$ cat config.mk
export PLATFORM = ihp-sg13g2
export DESIGN_NAME = sram_16
export DESIGN_NICKNAME = d
export VERILOG_FILES = /design/src/rtl/sram_pkg.sv /design/src/rtl/sram_16_word.sv /design/src/rtl/sram_16.sv
export SDC_FILE = /design/constraint.sdc
export NUM_CORES = 1
export LEC_CHECK = 0
export BUFFER_PORTS_ARGS = -buffer_cell sg13g2_buf_2
export CAP_MARGIN = 20
export CORE_ASPECT_RATIO = 1.2
export CORE_UTILIZATION = 45
export CTS_CLUSTER_DIAMETER = 120
export CTS_CLUSTER_SIZE = 7
export DETAILED_ROUTE_END_ITERATION = 10
export GPL_ROUTABILITY_DRIVEN = 1
export PLACE_DENSITY_LB_ADDON = 0.3
export SYNTH_ARGS = -nofsm -noshare
export SYNTH_HDL_FRONTEND = slang
export SYNTH_SLANG_ARGS = --single-unit
$ cat constraint.sdc
create_clock -name clk -period 1.2 [get_ports clk]
set_input_delay 0.12 -clock clk [delete_from_list [all_inputs] [get_ports clk]]
set_output_delay 0.12 -clock clk [all_outputs]
set_load 0.01 [all_outputs]
$ cat src/rtl/sram_pkg.sv
// Shared sizing constants and word/address types for the small synchronous SRAM.
// The top module and its word-register sub-module both import this package.
package sram_pkg;
   localparam int SRAM_ADDR_W = 5;
   localparam int SRAM_DATA_W = 6;
   localparam int SRAM_DEPTH  = 2 ** SRAM_ADDR_W;

   typedef logic [SRAM_ADDR_W-1:0] sram_addr_t;
   typedef logic [SRAM_DATA_W-1:0] sram_word_t;
endpackage : sram_pkg

$ cat src/rtl/sram_16_word.sv
// One storage word of the SRAM array.
// It has a synchronous clear, a write enable and a data input.
module sram_16_word
   import sram_pkg::*;
#(
   parameter int DATA_W = SRAM_DATA_W
) (
   input  logic              clk,
   input  logic              rst,
   input  logic              we,
   input  logic [DATA_W-1:0] d,
   output logic [DATA_W-1:0] q
);

   logic [DATA_W-1:0] word_r;

   // Word storage: clear wins over write
   always_ff @(posedge clk) begin
      if (rst) begin
         word_r <= {DATA_W{1'b0}};
      end else if (we) begin
         word_r <= d;
      end else begin
         word_r <= word_r;
      end
   end

   assign q = word_r;

endmodule : sram_16_word

$ cat src/rtl/sram_16.sv
// Single-port synchronous SRAM built from DEPTH word registers.
// It has an address decoder, a DEPTH:1 read mux and a registered read output.
module sram_16
   import sram_pkg::*;
#(
   parameter int ADDR_W = SRAM_ADDR_W,
   parameter int DATA_W = SRAM_DATA_W
) (
   input  logic              clk,
   input  logic              rst,
   input  logic              wr,
   input  logic [ADDR_W-1:0] Addr,
   input  logic [DATA_W-1:0] Data,
   output logic [DATA_W-1:0] Rout
);

   localparam int DEPTH = 2 ** ADDR_W;

   logic [DEPTH-1:0]  we_s;
   logic [DATA_W-1:0] word_s [DEPTH];
   logic [DATA_W-1:0] rd_s;
   logic [DATA_W-1:0] rout_r;

   for (genvar i = 0; i < DEPTH; i++) begin : g_word
      assign we_s[i] = wr & (Addr == ADDR_W'(i));

      sram_16_word #(
         .DATA_W (DATA_W)
      ) u_word (
         .clk (clk),
         .rst (rst),
         .we  (we_s[i]),
         .d   (Data),
         .q   (word_s[i])
      );
   end

   // Read mux selecting the addressed word
   always_comb begin
      rd_s = word_s[Addr];
   end

   // Read register: loads only on read cycles, so it holds through writes
   always_ff @(posedge clk) begin
      if (rst) begin
         rout_r <= {DATA_W{1'b0}};
      end else if (!wr) begin
         rout_r <= rd_s;
      end else begin
         rout_r <= rout_r;
      end
   end

   assign Rout = rout_r;

endmodule : sram_16

After elaboration in Yosys (flattened, before gate mapping)
Index checks and enable logic that the tools add are counted.
{ "word_totals": {"inputBits": 14, "register_bits": 198, "output_inout_bits": 6, "wordCells": 102} }
{ "op_classes": {"magnitude_cmp": 1, "muxes": 3, "bitwise_logic": 33, "n_eq_ne": 31, "n_reduce_logical": 1} }
{ "op_table": {"columns": ["op", "count"], "rows": [
  ["5-bit == test, second input constant", 16],
  ["5-bit by 4-bit == test with 1-bit output, second input constant", 8],
  ["1-bit AND", 32],
  ["6-bit binary-select mux with 5-bit select", 1],
  ["5-bit by 3-bit == test with 1-bit output, second input constant", 4],
  ["6-bit two-way mux", 2],
  ["5-bit by 2-bit == test with 1-bit output, second input constant", 2],
  ["6-bit >= comparator, second input constant", 1],
  ["5-bit NOT with 6-bit output", 1],
  ["5-bit by 1-bit == test with 1-bit output, second input constant", 1],
  ["5-bit zero test", 1]
]} }

Logic depth before layout (Yosys ltp)
Gate-level depths: netlist of the first run.
{ "depth": {"ltp_word": 4, "ltp_mapped": 8, "mapped_depth_nobuf": 5} }

Cells and area by module
A second synthesis of the first run with hierarchy kept.
{ "hier_totals": {"hier_cells": 1076, "area_unflattened_um2": 19326.8} }
{ "modules_own_cells": {"columns": ["mod", "n_inst", "cells_per_inst", "seq_area_each_um2", "area_per_inst_um2"], "rows": [
  ["sram_16_word", 32, 26, 293.9, 477.2],
  ["sram_16", 1, 244, 293.9, 4056.8]
]} }

Worst setup path before layout of the first run
No wires, ideal clock.
{ "synth_path": {"path_type": "input port to flip-flop", "start": "in Addr[0]", "end": "reg rout_r[3], in the netlist Rout[3]", "slack_ps": 228, "required_time_ps": 1083, "path_buffers": 3, "setup_time_ps": 117, "t_arrival_ps": 855, "stages": 7, "path_cell_list": "buf_16 buf_8 buf_8 mux4_1 a22oi_1 nand3_1 and3_1"} }
{ "synth_via": {"elab_chain_cells": 4} }
{ "synth_rtl": {"columns": ["element", "line_no", "text"], "rows": [
  ["start, declared", "sram_16.sv:12", "input logic [ADDR_W-1:0] Addr,"],
  ["5-bit NOT with 6-bit output (implied by the code)", "sram_16.sv:40", "rd_s = word_s[Addr];"],
  ["6-bit binary-select mux with 5-bit select", "sram_16.sv:40", null],
  ["6-bit two-way mux (implied by the code) (2 in a row)", "sram_16.sv:40", null],
  ["end signal, assigned", "sram_16.sv:46", "rout_r <= {DATA_W{1'b0}};"],
  ["end signal, assigned", "sram_16.sv:48", "rout_r <= rd_s;"],
  ["end signal, assigned", "sram_16.sv:50", "rout_r <= rout_r;"],
  ["end, declared", "sram_16.sv:22", "logic [DATA_W-1:0] rout_r;"]
]} }
Every way passes these cells. The select of a mux whose other input is x is not followed.
A chain may end at the register's enable or synchronous reset.

Final worst setup path of the first run
{ "layout_path": {"start": "reg g_word[28].u_word.word_r[2]", "end": "reg rout_r[2], in the netlist Rout[2]"} }
{ "layout_via": {"elab_chain_cells": 3} }
{ "layout_rtl": {"columns": ["element", "line_no", "text"], "rows": [
  ["start, declared", "sram_16_word.sv:15", "logic [DATA_W-1:0] word_r;"],
  ["start signal, assigned", "sram_16_word.sv:20", "word_r <= {DATA_W{1'b0}};"],
  ["start signal, assigned", "sram_16_word.sv:24", "word_r <= word_r;"],
  ["6-bit binary-select mux with 5-bit select", "sram_16.sv:40", null],
  ["6-bit two-way mux (implied by the code) (2 in a row)", "sram_16.sv:40", null]
]} }
Every way passes these cells. The select of a mux whose other input is x is not followed.

==> reports/results.txt, run 1 <==
static leakage - 1300 nW
Clk pwr share - 37.8%
Avg Inst Size Synth - 17.4 sq um
CTS max path bufs - 3
total power - 16.0 mW
Detail Placement HPWL - 31000 um
CTS buffer count - 49
largest net degree at the start of global routing - 17
multi-input logic area - 8070 sq um
Routed WL - 40900 um
initial antenna violation count - 0
routed via count - 8918
vias in the first global route - 9034
drt drc - 0
Unique masters post-synth - 33
placer congestion estimate - 0.472
critical path class - flop to flop
Synth Instances - 1096
Skew-Pair Late Insertion Delay - 0.38 ns
utilization after layout - 55.4%
slew margin rel. - 88.5%
crit path cell chain - mux4_1, mux2_1, nand2_1, and4_1, nor4_2
worst vdd ir - 0.0174 V
endpoints failing setup - 0
Achievable Freq - 1.03 GHz
Critical Path End Type - flop
# IOs - 20
Ys Warns - 1
ys flop type - dfrbpq_1
grt total ovfl - 0
worst path arrival time - 1.21 ns
max-cap viol count - 0
CP delay by family, top - multiplexers
CTS tree - done
Mapped Area - 19100 sq um
core footprint - 41900 sq um
final instance area - 23200 sq um
Total GRT Usage - 9.40%
sw frac - 16.5%
Final Hold Viols - 0
post-synth top area share - 50.8%
RSZ-0062 raised after global routing - false
hold crit path type - primary input to flop
Slew Limit Fails - 0
Iteration-0 DRC Markers - 574
Clock Pin Slew Worst Setup and Hold Paths - 0.03 ns
top post-synthesis cells by area - dfrbpq_1, nand2_1, a21oi_1
Post-Layout Cell Count - 1460
dpl ws - -0.109 ns
H-tree Lvls - 5
Setup Buffers After CTS - 0
Psw - 2.64 mW
top post-synthesis cells by count - nand2_1, dfrbpq_1, a21oi_1
CP max-delay cell - mux4_1
failing checks - fanout limit
most common cell in the netlist - nand2_1
fin crit share - 80.7%
first-pass GRT wire length - 63400 um
DIE HEIGHT - 261 um
CP max FO - 2
Filler Cell Count - 2260
Worst Path Buf+Inv - 0
die area - 58100 sq um
startpoint types - flop
CTS root buffer - buf_8
Routed WL per cell - 28.0 um
share of layout cells above drive strength 1 - 12.8%
max-fanout violation count - 1
Critical Path Max Stage Delay - 0.20 ns
critical path required time - 1.44 ns
row count - 59
dpl cells - 1403
area leader, netlist - dfrbpq_1
flops & latches, synth - 198
die width - 223 um
drt pass-1 iters - 5
Least-Margin Pin Slew - 0.289 ns
cts hold-fix bufs - 1
Initial Utilization - 45.6%
Period minus WS final - 0.968 ns
post-route ant nets - 0
Comb pwr share - 5.8%
Post-layout nets - 1470
vias per inst - 6.11
Sequential Power Share - 56.4%
count of input and output buffers - 19
DP Area - 21600 sq um
Taps Inserted - 0
Area Growth Syn to Fin - 21.4%
Setup Skew - 0.0141 ns
sequential cell area - 9700 sq um
ANT cells - 0
Cell Pwr Density - 691 nW/um^2
internal power - 13.4 mW
post_cts resized - 0
register area share after synthesis - 50.8%
min setup slack post-route - 0.232 ns
outcome - finished with violations
Clock Sinks - 198
==> tightest hold or removal path: stages <==
cell,delay [ns]
buf_2,0.14
nand2_1,0.06
a21oi_1,0.05
==> cells in the final DEF, fill, tap and decap left out, drive strengths merged <==
cell	count
nand2b	15
dlygate4sd3	2
nand3	55
nor4	1
mux4	34
inv	16
a21oi	196
nor2	28
nand2	255
a22oi	15
a221oi	3
o21ai	102
a21o	1
and2	6
nor3	2
mux2	35
dfrbpq	198
and4	4
nand4	12
tiehi	198
nor2b	5
buf	272
or2	3
and3	2
==> layout make-up <==
class	instances	area share (%)
multi-input combinational	774	34.8
sequential	198	41.9
timing repair buffer	225	10.2
clock buffer	49	6.49
tie	198	6.20
clock inverter	6	0.141
inverter	10	0.266
==> final timing paths <==
check | startpoint | end | slack (ns) | cells after the start
setup / recovery | g_word[28].u_word.q[2] | Rout[2] | 0.23 | 5
hold / removal | Data[2] | g_word[24].u_word.q[2] | 0.04 | 3
setup reg to reg | g_word[28].u_word.q[2] | Rout[2] | 0.23 | 5
hold reg to reg | g_word[12].u_word.q[0] | g_word[12].u_word.q[0] | 0.30 | 2
==> kinds of logic (layout without fill, tap and decap cells) <==
family                 after synthesis  count (layout)  share of synthesized area (%)
AO/OA/AOI/OAI                      317             317                           15.3
other                                1             198                         0.0380
AND/OR/NAND/NOR                    388             388                           16.8
buffers and inverters              123             290                           6.86
multiplexers                        69              69                           10.1
flip-flops                         198             198                           50.8
==> per-layer routing <==
metal,global-route usage (%),part of all wire [%],vias up,wire (um)
Metal4,0.146,4.1,0,1680
Metal2,24.5,55,4148,22600
Metal3,13.9,41,234,16600
Metal5,0,0,-,0
Metal1,-,-,4536,-
==> state kept, by name, indices dropped and copies added (netlist names) <==
name / flops
g_word.u_word.q: 192
Rout: 6
==> power by group through the flow <==
stage	combinational, mW	sequential (mW)	clock, mW
final	0.922	9.03	6.05
after global routing	0.994	9.03	6.37
after CTS	0.903	9.03	6.09
after detailed placement	0.897	9.12	0
after global placement	0.891	9.11	0
after floorplan	0.593	9.10	0
==> through the flow <==
step	setup TNS (ns)	hold slack, ns
6_report	0	0.0352
3_3_place_gp	-0.895	0.286
4_1_cts	0	0.00585
3_5_place_dp	-1.28	0.291
5_1_grt	0	0.00795
2_1_floorplan	0	0.277
(Power assumes the default switching activity.)
==> run 2: changes to the inputs <==
clock period = 0.9 ns   (was 1.2 ns; I/O delays follow)
==> run 2 against run 1 <==
The flow finishes with violations (fanout limit, setup timing); sequential power up 33%; first-iteration DRC count up 18%; total power up 34%.
==> reports/results.txt, run 2 (same netlist as run 1, synthesis figures left out) <==
failing checks - fanout limit, setup timing
Post-layout nets - 1554
Achievable Freq - 1.06 GHz
max reg flops - 192
core footprint - 41900 sq um
count of input and output buffers - 19
CP max-delay cell - mux4_1
vias in the first global route - 9304
ANT cells - 0
Least-Margin Pin Slew - 0.240 ns
Worst Path Buf+Inv - 0
Setup Skew - 0.0126 ns
die area - 58100 sq um
drt pass-1 iters - 5
CTS buffer count - 49
# IOs - 20
DIE HEIGHT - 261 um
vias per inst - 6.02
slew margin rel. - 90.4%
most common cell after layout, fill and taps aside - nand2_1
Slew Limit Fails - 0
Min Hold Slack - 0.128 ns
Hold Path Cell Cnt - 4
dpl cells - 1479
routed via count - 9292
Initial Utilization - 45.6%
Routed WL - 41400 um
Taps Inserted - 0
post-route ant nets - 0
max-cap viol count - 0
share of layout cells above drive strength 1 - 17.2%
max-fanout violation count - 1
critical path required time - 1.16 ns
die width - 223 um
static leakage - 1230 nW
CP max FO - 2
first-pass GRT wire length - 64300 um
Iteration-0 DRC Markers - 680
most frequent cells in the layout - nand2_1, tiehi, a21oi_1
outcome - finished with violations
CTS max path bufs - 3
grt total ovfl - 0
reg2reg path depth - 5
worst path arrival time - 1.21 ns
row count - 59
Period minus WS final - 0.945 ns
startpoint types - flop
endpoints failing setup - 1
Clock Sinks - 198
critical path class - flop to flop
Detail Placement HPWL - 32100 um
drt drc - 0
Cell Pwr Density - 879 nW/um^2
Skew-Pair Late Insertion Delay - 0.38 ns
CTS tree - done
Total GRT Usage - 9.55%
CP delay by family, top - multiplexers
Routed WL per cell - 26.8 um
dpl ws - -0.364 ns
Final Hold Viols - 0
Clock Pin Slew Worst Setup and Hold Paths - 0.03 ns
RSZ-0062 raised after global routing - true
hold crit path type - primary input to flop
initial antenna violation count - 0
CTS root buffer - buf_8
worst vdd ir - 0.0216 V
H-tree Lvls - 5
fin crit share - 105%
Post-Layout Cell Count - 1544
largest net degree at the start of global routing - 17
critical path depth in cells - 5
Area Growth Syn to Fin - 27.9%
placer congestion estimate - 0.474
min setup slack post-route - -0.0446 ns
crit path cell chain - mux4_1, mux2_1, nand2_2, nand4_1, and3_1
Critical Path End Type - flop
Critical Path Max Stage Delay - 0.23 ns
## run 2: cell count changes in the layout (fill, tap and decap cells not counted)
cell           change
buf_16             -1
nand2_1            -5
buf_4             +20
nand2_2            +5
buf_8             +24
dfrbpq_1          -17
dfrbpq_2          +17
dlygate4sd3_1      +5
buf_2             +14
buf_1             +22
## run 2: per-layer routing
layer	part of all wire, %	global-route usage [%]	routed length (um)	vias up
Metal5	0.12	0	51	-
Metal4	5.5	0.439	2300	9
Metal3	40	14.0	16500	294
Metal2	55	24.7	22600	4275
Metal1	-	-	-	4714
## run 2: worst paths after layout
path              slack (ns)              startpoint                    end
hold / removal          0.13                 Addr[2]                Rout[1]
setup / recovery       -0.04  g_word[15].u_word.q[4]                Rout[4]
setup reg to reg       -0.04  g_word[15].u_word.q[4]                Rout[4]
hold reg to reg         0.30   g_word[5].u_word.q[3]  g_word[5].u_word.q[3]
## run 2: tightest hold or removal path, cell delays in order
cell and delay [ns]:
buf_2 0.13, buf_1 0.14, nand2_2 0.05, a221oi_1 0.06
## run 2: layout make-up
cell class	count	area, sq um
Clock inverter	6	32.7
Timing Repair Buffer	309	3550
Inverter	10	61.7
Multi-Input combinational cell	774	8090
Clock buffer	49	1500
Sequential cell	198	9730
Fill cell	2230	17500
Tie cell	198	1440
## run 2: metrics by stage
step	cell area, sq um	TNS (ns)	total power [mW]	util, %
2_1_floorplan	20600	-0.0523	12.9	-
3_3_place_gp	22700	-49.54	13.5	54.2
3_5_place_dp	22700	-51.33	13.5	54.2
4_1_cts	24400	-0.0591	21.5	58.2
5_1_grt	24400	-0.164	22.0	58.3
6_report	24400	-0.0446	21.4	58.3
## run 2: where the power goes
| group | internal (mW) | switching, mW |
|---|---|---|
| sequential | 12.0 | 0.0355 |
| clock | 5.30 | 2.73 |
| combinational | 0.643 | 0.730 |
| total | 18.0 | 3.49 |
## run 2: repair_timing
item,CTS,global route
setup buffers,0,3
pin swaps,7,6
hold buffers,7,0
gates resized for setup,10,12
hold endpoints to repair,15,0
endpoints found under the setup margin,4,19
==> run 3: changes to the inputs <==
GPL_TIMING_DRIVEN = 0   (was default)
==> run 3 against run 2 <==
The run still ends with fanout limit, setup timing unresolved; design area shrank 2.5%; non-clock buffer count shrank 71; sequential cell count is the same; worst hold slack lost 0.099 ns; clock-buffer cell count is the same; final cell count shrank 4.6%; sequential power is essentially flat; largest power group unchanged; die area is the same; register-to-register slack lost 0.04 ns; total power grew 0.58%; global-route usage grew 1.9 points; critical path type unchanged; utilization shrank 1.5 points.
==> reports/results.txt, run 3 (same netlist as run 1, synthesis figures left out) <==
largest net degree at the start of global routing - 17
ANT cells - 0
static leakage - 1270 nW
vias in the first global route - 9527
placer congestion estimate - 0.528
Clock Pin Slew Worst Setup and Hold Paths - 0.03 ns
CTS buffer count - 49
Routed WL - 50600 um
drt drc - 0
Least-Margin Pin Slew - 0.316 ns
Metal2 GRT Util - 28.3%
core footprint - 41900 sq um
r2r startpoint - g_word[22].u_word.q[3]
Cell Pwr Density - 907 nW/um^2
routed via count - 9781
max-cap viol count - 0
drt pass-1 iters - 5
Critical Path End Type - flop
reg2reg path depth - 4
die width - 223 um
vias per inst - 6.64
row count - 59
outcome - finished with violations
Total GRT Usage - 11.5%
CTS root buffer - buf_8
min setup slack post-route - -0.0882 ns
CTS tree - done
max-fanout violation count - 1
die area - 58100 sq um
Post-Layout Cell Count - 1473
Iteration-0 DRC Markers - 833
Area Growth Syn to Fin - 24.7%
endpoints failing setup - 9
Metal3 Usage GRT - 17.0%
Detail Placement HPWL - 39200 um
Routed WL per cell - 34.4 um
Period minus WS final - 0.988 ns
Post-layout nets - 1483
slew margin rel. - 87.4%
post-route ant nets - 0
CP max FO - 2
dpl ws - -1.72 ns
Min Hold Slack - 0.0286 ns
# IOs - 20
critical path class - flop to flop
Critical Path Sink - Rout[3]
most common cell after layout, fill and taps aside - nand2_1
Initial Utilization - 45.6%
Final Hold Viols - 0
CP startpoint - g_word[22].u_word.q[3]
hold crit path type - primary input to flop
startpoint types - flop
share of layout cells above drive strength 1 - 16.5%
critical path required time - 1.17 ns
failing checks - fanout limit, setup timing
final setup TNS - -0.422 ns
Skew-Pair Late Insertion Delay - 0.38 ns
Slew Limit Fails - 0
DIE HEIGHT - 261 um
max reg flops - 192
worst vdd ir - 0.0130 V
Clock Sinks - 198
Metal4 Use GR - 1.73%
Achievable Freq - 1.01 GHz
dpl cells - 1395
fin crit share - 110%
grt total ovfl - 0
RSZ-0062 raised after global routing - true
initial antenna violation count - 0
first-pass GRT wire length - 73800 um
worst path arrival time - 1.25 ns
GRT Max-Usage Layer - Metal2
Taps Inserted - 0
most frequent cells in the layout - nand2_1, tiehi, a21oi_1
reg2reg end - Rout[3]
CTS max path bufs - 3
H-tree Lvls - 5
Setup Skew - 0.00692 ns
count of input and output buffers - 6
setup slack, reg-to-reg - -0.09 ns
==> run 3: cell count changes in the layout (fill, tap and decap cells not counted), moves of 8 or more <==
| cell | delta |
|---|---|
| buf_1 | -40 |
| buf_16 | +8 |
| buf_8 | -23 |
| buf_2 | -14 |
==> run 3: power breakdown <==
group | total [mW] | switching [mW] | internal (mW)
combinational | 1.45 | 0.855 | 0.590
sequential | 12.0 | 0.0359 | 12.0
clock | 8.08 | 2.78 | 5.30
==> run 3: timing repair <==
action	4_1_cts	5_1_grt
endpoints found under the hold margin	10	0
hold buffers	5	0
gates cloned	0	0
setup buffers	7	11
setup endpoints to repair	196	152
resized for setup	108	36
pin swaps	19	15
==> run 3: per-layer routing <==
layer,vias up,wire (um)
Metal1,4561,-
Metal2,4625,24200
Metal3,566,20700
Metal4,29,5560
Metal5,-,159
==> run 3: worst min-delay path by stage <==
stage                          start               endpoint  slack (ns)  cells past startpoint
3_3_place_gp   g_word[4].u_word.q[5]  g_word[4].u_word.q[5]        0.28                      2
4_1_cts                      Data[1]  g_word[8].u_word.q[1]       0.001                      3
5_1_grt                      Data[1]  g_word[8].u_word.q[1]       0.004                      3
2_1_floorplan                Rout[0]                Rout[0]        0.26                      0
6_report                     Data[1]  g_word[8].u_word.q[1]        0.03                      3
3_5_place_dp   g_word[4].u_word.q[1]  g_word[4].u_word.q[1]        0.29                      2
==> run 3: critical path, cell delays in order, from the launching register on <==
cell	delay, ns
dfrbpq_2	0.19
mux4_1	0.23
a22oi_1	0.11
nand4_1	0.22
and3_1	0.13
==> run 3: layout make-up <==
type / count / area (sq um)
clock inverters: 6 / 32.7
fillers: 2222 / 18100
tie cells: 198 / 1440
inverters: 10 / 63.5
plain buffers: 113 / 1420
multi-input cells: 774 / 8100
clock buffers: 49 / 1500
flip-flops and latches: 198 / 9730
repair buffers: 125 / 1500
==> run 3: stage by stage <==
| step | power [mW] | instance area, sq um | util (%) |
|---|---|---|---|
| CTS | 21.5 | 23500 | 56.2 |
| global placement | 13.3 | 20700 | 49.4 |
| detailed placement | 13.4 | 21400 | 51.1 |
| global route | 22.0 | 23800 | 56.8 |
| floorplan | 12.9 | 20600 | - |
| finish | 21.6 | 23800 | 56.8 |
